===== src/rtl/addsub_serial_ctrl.sv =====
// rtl/addsub_serial_ctrl.sv - WIDTH-bit add/sub through one shared 4-bit slice, LSB nibble first
// Optional abort input enabled by defining ADDSUB_SERIAL_ABORT_EN.
module addsub_serial_ctrl #(
    parameter int WIDTH = 16
) (
    input  logic             clk,
    input  logic             rst,
    input  logic             start,
    input  logic             ctrl,
    input  logic [WIDTH-1:0] a,
    input  logic [WIDTH-1:0] b,
`ifdef ADDSUB_SERIAL_ABORT_EN
    input  logic             abort,
`endif
    output logic             ready,
    output logic             done,
    output logic [WIDTH-1:0] sum,
    output logic             carry,
    output logic             overflow
);

    localparam int NIBBLES = WIDTH / 4;
    localparam int CW      = (NIBBLES > 1) ? $clog2(NIBBLES) : 1;

    typedef enum logic [1:0] {IDLE, RUN, DONE} state_t;

    state_t           state, state_next;
    logic [WIDTH-1:0] a_r, b_r, partial, partial_next;
    logic             ctrl_r, cy;
    logic [CW-1:0]    cnt;
    logic [3:0]       a_nib, b_nib, res;
    logic [4:0]       full;
    logic             cout, c_msb_in, last, abort_run;

`ifdef ADDSUB_SERIAL_ABORT_EN
    assign abort_run = abort;
`else
    assign abort_run = 1'b0;
`endif

    // Shared slice: subtract is a + ~b + 1, the +1 coming from the carry flop preload.
    always_comb begin
        a_nib        = a_r[{cnt, 2'b00} +: 4];
        b_nib        = b_r[{cnt, 2'b00} +: 4] ^ {4{ctrl_r}};
        full         = {1'b0, a_nib} + {1'b0, b_nib} + {4'b0000, cy};
        res          = full[3:0];
        cout         = full[4];
        c_msb_in     = a_nib[3] ^ b_nib[3] ^ res[3];
        partial_next = partial;
        partial_next[{cnt, 2'b00} +: 4] = res;
        last         = (cnt == CW'(NIBBLES - 1));
    end

    always_ff @(posedge clk) begin
        if (rst) state <= IDLE;
        else     state <= state_next;
    end

    always_comb begin
        state_next = state;
        case (state)
            IDLE:    if (start) state_next = RUN;
            RUN:     if (abort_run) state_next = IDLE;
                     else if (last) state_next = DONE;
            DONE:    state_next = IDLE;
            default: state_next = IDLE;
        endcase
    end

    always_comb begin
        ready = (state == IDLE);
        done  = (state == DONE);
    end

    always_ff @(posedge clk) begin
        if (rst) begin
            a_r      <= '0;
            b_r      <= '0;
            ctrl_r   <= 1'b0;
            cy       <= 1'b0;
            cnt      <= '0;
            partial  <= '0;
            sum      <= '0;
            carry    <= 1'b0;
            overflow <= 1'b0;
        end else begin
            case (state)
                IDLE: if (start) begin
                    a_r    <= a;
                    b_r    <= b;
                    ctrl_r <= ctrl;
                    cy     <= ctrl;
                    cnt    <= '0;
                end
                RUN: if (!abort_run) begin
                    partial <= partial_next;
                    cy      <= cout;
                    cnt     <= cnt + CW'(1);
                    if (last) begin
                        sum      <= partial_next;
                        carry    <= cout;
                        overflow <= c_msb_in ^ cout;
                    end
                end
                default: ;
            endcase
        end
    end

endmodule

===== config.mk =====
export PLATFORM = asap7
export DESIGN_NAME = addsub_serial_ctrl
export DESIGN_NICKNAME = d
export VERILOG_FILES = /design/src/rtl/addsub_serial_ctrl.sv
export SDC_FILE = /design/constraint.sdc
export NUM_CORES = 1
export LEC_CHECK = 0
export BUFFER_PORTS_ARGS = -buffer_cell BUFx2_ASAP7_75t_R
export CORE_UTILIZATION = 35
export CORNER = TC
export CTS_CLUSTER_SIZE = 40
export DETAILED_ROUTE_END_ITERATION = 7
export PLACE_DENSITY = 0.54
export SLEW_MARGIN = 20
export SYNTH_ARGS = -nofsm -noshare
export SYNTH_HDL_FRONTEND = slang
export SYNTH_SLANG_ARGS = --single-unit

===== constraint.sdc =====
# times in ps, capacitances in fF
create_clock -name clk -period 573 [get_ports clk]
set_input_delay 171.9 -clock clk [delete_from_list [all_inputs] [get_ports clk]]
set_output_delay 171.9 -clock clk [all_outputs]
set_load 2 [all_outputs]

==> impl_metrics.env, run 1 <==
export IMPL_wl_m2_um=420
export IMPL_synth_area_leaders="DFFHQNx1 (40%), OA211x2 (16%), NAND2x1 (11%), BUFx2 (3.8%), AO211x2 (3.8%)"
export IMPL_first_iter_violations=94
export IMPL_ys_ff_latch=68
export IMPL_drive_gt1_share_pct=45.5
export IMPL_crit_type="reg2reg"
export IMPL_ys_seq_area_share_pct=40.2
export IMPL_clock_skew_ps=4.32
export IMPL_fin_crit_sh_pct=82.2
export IMPL_io_buffers=55
export IMPL_pin_count=56
export IMPL_route_detailed_drc=0
export IMPL_path_max_fanout=19
export IMPL_start_util_pct=35.9
export IMPL_cts_clk_slew_worst_paths_ps=22
export IMPL_final_util_pct=40.4
export IMPL_ctsHoldBuffers=0
export IMPL_layout_min_cycle_time_ps=471
export IMPL_dr_wl_m4_um=57
export IMPL_antenna_cells=0
export IMPL_avgSynthCellArea_sq_um=0.136
export IMPL_syn_inst=363
export IMPL_holdCritPathClass="reg2reg"
export IMPL_area_growth_pct=12.6
export IMPL_reg2reg_slack_ps=102
export IMPL_finalSetupTns_ps=0
export IMPL_drt_total_wl_um=909
export IMPL_ctsResizeCount=0
export IMPL_htreeDepth=3
export IMPL_r2r_start="cnt[1]"
export IMPL_hold_viol=0
export IMPL_cp_end_kind="flip-flop"
export IMPL_finalSetupViolCount=0
export IMPL_hold_start="sum[12]"
export IMPL_drtAntennaViolNets=0
export IMPL_yosysTopAreaCellShare_pct=40.2
export IMPL_vias=3204
export IMPL_grt_setup_unrepaired="false"
export IMPL_grt_pass1_vias=3017
export IMPL_ys_warn_count=1
export IMPL_synth_distinct_cells=31
export IMPL_yosysTopAreaCell="DFFHQNx1"
export IMPL_slew_limit_headroom_pct=51.7
export IMPL_fin_nets=440
export IMPL_wl_per_cell_um=1.84
export IMPL_synth_common_cells="DFFHQNx1 (68), OA211x2 (66), NAND2x1 (62), INVx1 (33), BUFx2 (26)"
export IMPL_numClockSinks=68
export IMPL_synth_nets=401
export IMPL_rr_worst_depth=11
export IMPL_required_ps=624
export IMPL_slew_violations=0
export IMPL_overflow=0
export IMPL_cts_buffers=9
export IMPL_worstMarginPinSlew_ps=154
export IMPL_m3WireLength_um=379
export IMPL_cts_setup_buffers=0
export IMPL_grt_pass1_wl_um=1470
export IMPL_synth_most_common_cell="DFFHQNx1"
export IMPL_dieArea_sq_um=192
export IMPL_die_w_um=13.9
export IMPL_ctsLongestPathBuffers=2
export IMPL_reg2reg_to="overflow"
export IMPL_via_per_inst=6.50
export IMPL_critPathLaunchType="flip-flop"
export IMPL_root_buffer="BUFx4"
export IMPL_synthArstFlopShare_pct=0
export IMPL_min_to="sum[12]"
export IMPL_cp_arrival_ps=522
export IMPL_dieHeight_um=13.9
export IMPL_outcome="complete, no violations"
export IMPL_ir_drop_uv=1450
export IMPL_fmax_ghz=2.12
export IMPL_clock_latency_ps=64
export IMPL_p_per_area_nw_per_um2=5890
export IMPL_place_hpwl_um=655
export IMPL_core_sq_um=137
export IMPL_rows=43
export IMPL_max_cap_viol_count=0
export IMPL_netlist_area_sq_um=49.3
export IMPL_grt_usage_pct=6.05
export IMPL_grt_max_degree=45
export IMPL_cts_tree="built"
export IMPL_gp_congestion=0.564
export IMPL_holdPathStages=1
export IMPL_synthFlopType="DFFHQNx1"
export IMPL_p_leak_nw=48.2
export IMPL_drtPass1Iterations=3
## placed cells by master, fill, tap and decap left out, types with 8 or more instances in the layout
cell type,synthesis,final
INVx1,33,33
OR3x1,8,8
OA211x2,66,66
AO211x2,8,8
BUFx2,26,56
NAND2x1,62,62
AND2x2,16,16
DFFHQNx1,68,68
AO21x1,19,19
BUFx4,0,9
## cells by family after synthesis
family                     count (synthesis)  share of synthesized area [%]
and+or+nand+nor                          103                           18.5
DFF                                       68                           40.2
AOI/OAI and AO/OA                        117                           29.5
buffers and inverters                     66                           8.58
adders and majority gates                  2                          0.828
xor gates and xnor gates                   7                           2.31
## layer usage
layer	track usage, %	share of wire, %
M5	3.45	5.6
M7	0	0
M4	2.40	6.3
M2	14.7	46
M3	9.63	42
M6	0	0
## state kept, by name, summed over array words and instances, names as in the netlist
| signal | flops |
|---|---|
| ctrl_r | 1 |
| cy | 1 |
| partial | 12 |
| carry | 1 |
| b_r | 16 |
| state | 2 |
| a_r | 16 |
| overflow | 1 |
| sum | 16 |
| cnt | 2 |
## final cells by class
| class | instances | area (sq um) |
|---|---|---|
| Clock buffer | 14 | 1.72 |
| Clock inverter | 2 | 0.146 |
| Fill cell | 710 | 81.8 |
| Inverter | 35 | 1.60 |
| Multi-Input combinational cell | 229 | 25.2 |
| Sequential cell | 68 | 19.8 |
| Tap cell | 86 | 2.51 |
| Timing Repair Buffer | 59 | 4.48 |
## worst max-delay path by stage
stage / start / to / slack (ps) / cells after the start
6_report: cnt[1] / overflow / 102 / 11
5_1_grt: cnt[1] / overflow / 81 / 11
4_1_cts: cnt[1] / overflow / 101 / 11
3_5_place_dp: cnt[1] / overflow / 100 / 11
3_3_place_gp: cnt[1] / overflow / 109 / 11
2_1_floorplan: cnt[1] / overflow / 115 / 14
## critical path, stage by stage, from the launching register on
cell and delay (ps):
DFFHQNx1 114, BUFx6f 44, NAND2x1 10, OA211x2 35, AO21x1 28, FAx1 43, FAx1 39, INVx1 24
AO32x1 29, AO221x1 41, OR3x1 24, AND3x1 23
## metrics by stage
step | instances | worst slack (ps) | hold WS (ps) | power [mW] | cell area [sq um]
6_report | 493 | 102 | 53.2 | 0.327 | 55.5
5_1_grt | 493 | 81.0 | 56.3 | 0.338 | 55.5
4_1_cts | 493 | 101 | 53.6 | 0.330 | 55.5
3_5_place_dp | 477 | 100 | 53.6 | 0.227 | 53.7
3_3_place_gp | 477 | 109 | 53.4 | 0.227 | 53.7
2_1_floorplan | 363 | 115 | 51.4 | 0.218 | 49.3
## report_power, final
part	internal, mW	total, mW	leakage [nW]	switching (mW)
combinational	0.0323	0.0646	30.7	0.0324
clock	0.0562	0.106	2.35	0.0495
sequential	0.150	0.157	15.2	0.00679
No activity file was read; power rests on OpenSTA's default activity.
==> run 2, diff against run 1 <==
--- a/config.mk
+++ b/config.mk
@@ -10,7 +10,7 @@
 export CORNER = TC
 export CTS_CLUSTER_SIZE = 40
 export DETAILED_ROUTE_END_ITERATION = 7
-export PLACE_DENSITY = 0.54
+export PLACE_DENSITY = 0.56
 export SLEW_MARGIN = 20
 export SYNTH_ARGS = -nofsm -noshare
 export SYNTH_HDL_FRONTEND = slang
==> constraint.sdc (replaced) <==
# times in ps, capacitances in fF
create_clock -name clk -period 380 [get_ports clk]
set_input_delay 114 -clock clk [delete_from_list [all_inputs] [get_ports clk]]
set_output_delay 114 -clock clk [all_outputs]
set_load 2 [all_outputs]
==> impl_metrics.env, run 2 (same netlist as run 1, synthesis figures left out) <==
export IMPL_outcome="complete, but fails checks"
export IMPL_violations="setup timing"
export IMPL_critPathLaunchType="flip-flop"
export IMPL_fin_crit_sh_pct=107
export IMPL_pin_count=56
export IMPL_drt_total_wl_um=937
export IMPL_worstMarginPinSlew_ps=109
export IMPL_via_per_inst=6.23
export IMPL_vias=3222
export IMPL_ctsHoldBuffers=0
export IMPL_design_area_sq_um=58.0
export IMPL_grt_pass1_vias=3091
export IMPL_rows=43
export IMPL_slew_violations=0
export IMPL_layout_commonest_cell="DFFHQNx1"
export IMPL_drtAntennaViolNets=0
export IMPL_gp_congestion=0.563
export IMPL_finalSetupViolCount=11
export IMPL_core_sq_um=137
export IMPL_cp_end_kind="flip-flop"
export IMPL_required_ps=431
export IMPL_ir_drop_uv=2520
export IMPL_dieHeight_um=13.9
export IMPL_grt_usage_pct=6.13
export IMPL_root_buffer="BUFx4"
export IMPL_htreeDepth=3
export IMPL_cts_tree="built"
export IMPL_place_hpwl_um=697
export IMPL_path_max_fanout=4
export IMPL_dr_wl_m4_um=62
export IMPL_drive_gt1_share_pct=49.0
export IMPL_cp_arrival_ps=457
export IMPL_first_iter_violations=117
export IMPL_start_util_pct=35.9
export IMPL_cts_clk_slew_worst_paths_ps=24
export IMPL_clock_skew_ps=4.42
export IMPL_wl_m2_um=409
export IMPL_antenna_cells=0
export IMPL_fmax_ghz=2.46
export IMPL_m3WireLength_um=429
export IMPL_layout_min_cycle_time_ps=406
export IMPL_area_growth_pct=17.6
export IMPL_p_leak_nw=52.8
export IMPL_die_w_um=13.9
export IMPL_max_cap_viol_count=0
export IMPL_grt_pass1_wl_um=1490
export IMPL_drtPass1Iterations=4
export IMPL_numClockSinks=68
export IMPL_cts_buffers=9
export IMPL_slew_limit_headroom_pct=65.9
export IMPL_fin_nets=464
export IMPL_io_buffers=55
export IMPL_hold_viol=0
export IMPL_dpl_cell_area_sq_um=55.7
export IMPL_timing_final_ws_setup_ps=-25.8
export IMPL_route_detailed_drc=0
export IMPL_overflow=0
export IMPL_grt_setup_unrepaired="true"
export IMPL_pre_cts_ws_ps=-33.3
export IMPL_ctsLongestPathBuffers=2
export IMPL_reg_largest_list="a_r x16, b_r x16, sum x16"
export IMPL_grt_max_degree=57
export IMPL_wl_per_cell_um=1.81
export IMPL_crit_type="reg2reg"
export IMPL_final_cell_mix="DFFHQNx1 (68), OA211x2 (66), NAND2x1 (62), BUFx2 (56), INVx1 (33)"
export IMPL_p_per_area_nw_per_um2=8880
export IMPL_holdCritPathClass="reg2reg"
export IMPL_dieArea_sq_um=192
export IMPL_clock_latency_ps=65
-- run 2: worst max-delay path, stage by stage, from the launching register on --
cell	delay (ps)
DFFHQNx1	68
BUFx6f	27
NOR2x2	10
AO21x1	23
AO21x1	22
XNOR2x2	31
FAx1	33
FAx1	39
INVx1	22
AO32x1	35
AO221x2	43
NAND3x1	16
AND3x1	25
-- run 2: repair_timing --
| item | CTS | global route |
|---|---|---|
| gates resized for setup | 1 | 1 |
| cloned | 0 | 0 |
| pin swaps | 11 | 7 |
| endpoints found under the hold margin | 0 | 0 |
| setup endpoints to repair | 14 | 11 |
| setup buffers | 1 | 1 |
-- run 2: where the power goes --
part           switching, mW  internal, mW  total [mW]
sequential           0.00930         0.226       0.235
clock                 0.0803        0.0914       0.172
combinational         0.0519        0.0562       0.108
total                  0.142         0.373       0.515
-- run 2: metal layers --
layer	GRT usage, %	part of all wire [%]	vias up
M7	0	0	-
M6	0	0	0
M5	2.46	3.9	0
M4	2.87	6.6	29
M3	11.1	46	115
M2	13.9	44	1706
M1	-	-	1372
-- run 2: area by class of cell --
cell class              count  area (sq um)
clock buffers              13          1.75
clock inverters             3         0.292
fillers                   719          79.3
inverters                  35          1.60
multi-input cells         229          25.3
flip-flops and latches     68          19.8
well taps                  86          2.51
repair buffers             83          6.69
-- run 2: final timing paths --
check | cells past startpoint | slack, ps | end | from
worst max-delay path | 12 | -26 | overflow | cnt[1]
worst min-delay path | 1 | 53 | sum[12] | sum[12]
worst max register to register | 12 | -26 | overflow | cnt[1]
worst min register to register | 1 | 53 | sum[12] | sum[12]
-- run 2: through the flow --
step	TNS (ps)	total power, mW	hold WS [ps]	utilization, %	cells
floorplan	-440	0.330	51.4	-	363
global placement	-154	0.349	53.0	40.6	499
detailed placement	-192	0.349	53.3	40.6	499
CTS	-189	0.518	53.1	42.1	516
global route	-317	0.532	56.1	42.2	517
finish	-177	0.515	53.1	42.2	517
==> run 3, diff against run 2 <==
--- a/config.mk
+++ b/config.mk
@@ -6,11 +6,11 @@
 export NUM_CORES = 1
 export LEC_CHECK = 0
 export BUFFER_PORTS_ARGS = -buffer_cell BUFx2_ASAP7_75t_R
-export CORE_UTILIZATION = 35
+export CORE_UTILIZATION = 56
 export CORNER = TC
 export CTS_CLUSTER_SIZE = 40
 export DETAILED_ROUTE_END_ITERATION = 7
-export PLACE_DENSITY = 0.56
+export PLACE_DENSITY = 0.79
 export SLEW_MARGIN = 20
 export SYNTH_ARGS = -nofsm -noshare
 export SYNTH_HDL_FRONTEND = slang
==> constraint.sdc (replaced) <==
# times in ps, capacitances in fF
create_clock -name clk -period 490 [get_ports clk]
set_input_delay 147 -clock clk [delete_from_list [all_inputs] [get_ports clk]]
set_output_delay 147 -clock clk [all_outputs]
set_load 2 [all_outputs]
==> impl_metrics.env, run 3 (same netlist as run 1, synthesis figures left out) <==
export IMPL_drtPass1Iterations=4
export IMPL_cts_tree="built"
export IMPL_p_leak_nw=48.5
export IMPL_grt_pass1_vias=3085
export IMPL_fin_crit_sh_pct=93.2
export IMPL_antenna_cells=0
export IMPL_grt_setup_unrepaired="false"
export IMPL_fmax_ghz=2.19
export IMPL_gp_congestion=0.553
export IMPL_reg_largest_list="a_r x16, b_r x16, sum x16"
export IMPL_holdCritPathClass="reg2reg"
export IMPL_crit_type="reg2reg"
export IMPL_cts_setup_buffers=0
export IMPL_layout_commonest_cell="DFFHQNx1"
export IMPL_route_detailed_drc=0
export IMPL_place_hpwl_um=587
export IMPL_first_iter_violations=95
export IMPL_slew_violations=0
export IMPL_drive_gt1_share_pct=45.6
export IMPL_wl_per_cell_um=1.70
export IMPL_total_power_mw=0.389
export IMPL_fin_nets=442
export IMPL_drtAntennaViolNets=0
export IMPL_max_cap_viol_count=0
export IMPL_ctsLongestPathBuffers=2
export IMPL_cp_end_kind="flip-flop"
export IMPL_ir_drop_uv=2470
export IMPL_cts_clk_slew_worst_paths_ps=35
export IMPL_hold_viol=0
export IMPL_core_sq_um=85.8
export IMPL_timing_final_ws_setup_ps=33.1
export IMPL_worstMarginPinSlew_ps=157
export IMPL_die_w_um=11.4
export IMPL_finalSetupViolCount=0
export IMPL_final_util_pct=64.3
export IMPL_start_util_pct=57.5
export IMPL_rows=34
export IMPL_grt_usage_pct=8.05
export IMPL_pre_cts_ws_ps=39.3
export IMPL_final_cell_mix="DFFHQNx1 (68), OA211x2 (66), BUFx2 (65), NAND2x1 (62), INVx1 (33)"
export IMPL_critPathLaunchType="flip-flop"
export IMPL_htreeDepth=3
export IMPL_cts_buffers=9
export IMPL_layout_min_cycle_time_ps=457
export IMPL_numClockSinks=68
export IMPL_p_per_area_nw_per_um2=7060
export IMPL_clock_skew_ps=6.69
export IMPL_grt_max_degree=65
export IMPL_cp_arrival_ps=507
export IMPL_ctsResizeCount=0
export IMPL_outcome="complete, no violations"
export IMPL_required_ps=540
export IMPL_finalSetupTns_ps=0
export IMPL_root_buffer="BUFx2"
export IMPL_ctsHoldBuffers=0
export IMPL_io_buffers=55
export IMPL_path_max_fanout=14
export IMPL_vias=3203
export IMPL_overflow=0
export IMPL_whs_ps=51.6
export IMPL_slew_limit_headroom_pct=50.8
export IMPL_area_growth_pct=11.9
export IMPL_dieHeight_um=11.4
export IMPL_drt_total_wl_um=808
export IMPL_pin_count=56
export IMPL_via_per_inst=6.73
export IMPL_clock_latency_ps=64
export IMPL_dieArea_sq_um=130
export IMPL_grt_pass1_wl_um=1340
run 3: cell types whose count changed in the layout (fill, tap and decap cells not counted), moves of 4 or more:
cell / delta
BUFx2: +9
BUFx3: -18
BUFx4: -9
BUFx6f: -4
run 3: cell type report:
type / instances / area [sq um]
Clock buffer: 14 / 1.92
Clock inverter: 1 / 0.0729
Fill cell: 464 / 30.6
Inverter: 35 / 1.60
Multi-Input combinational cell: 229 / 25.2
Sequential cell: 68 / 19.8
Tap cell: 68 / 1.98
Timing Repair Buffer: 61 / 4.53
run 3: stage by stage:
stage | instances | cell area, sq um
floorplan | 363 | 49.3
global placement | 461 | 53.2
detailed placement | 461 | 53.2
CTS | 476 | 55.2
global route | 476 | 55.2
finish | 476 | 55.2
run 3: worst paths after layout:
check	start	to	slack [ps]	cells after the start
max	cnt[1]	overflow	33	11
max reg2reg	cnt[1]	overflow	33	11
min reg2reg	sum[12]	sum[12]	52	1
min	sum[12]	sum[12]	52	1
run 3: power breakdown:
part	internal (mW)	leakage (nW)	switching (mW)
Sequential	0.175	15.2	0.00775
Combinational	0.0377	30.7	0.0374
Clock	0.0737	2.63	0.0582
Total	0.286	48.5	0.103
run 3: per-layer routing:
layer  track usage [%]  vias to the layer above  wire length [um]
M1                   -                     1327                 -
M6                   0                        0                 0
M5                2.95                        0                27
M2                18.4                     1685               327
M7                   0                        -                 0
M4                3.19                       35                72
M3                15.1                      156               381
run 3: critical path: stages, from the launching register on:
cell and delay (ps):
DFFHQNx1 94, BUFx3 47, NAND2x1 12, OA211x2 35, AO21x1 28, FAx1 42
FAx1 38, INVx1 25, AO32x1 30, AO221x1 42, OR3x1 24, AND3x1 23
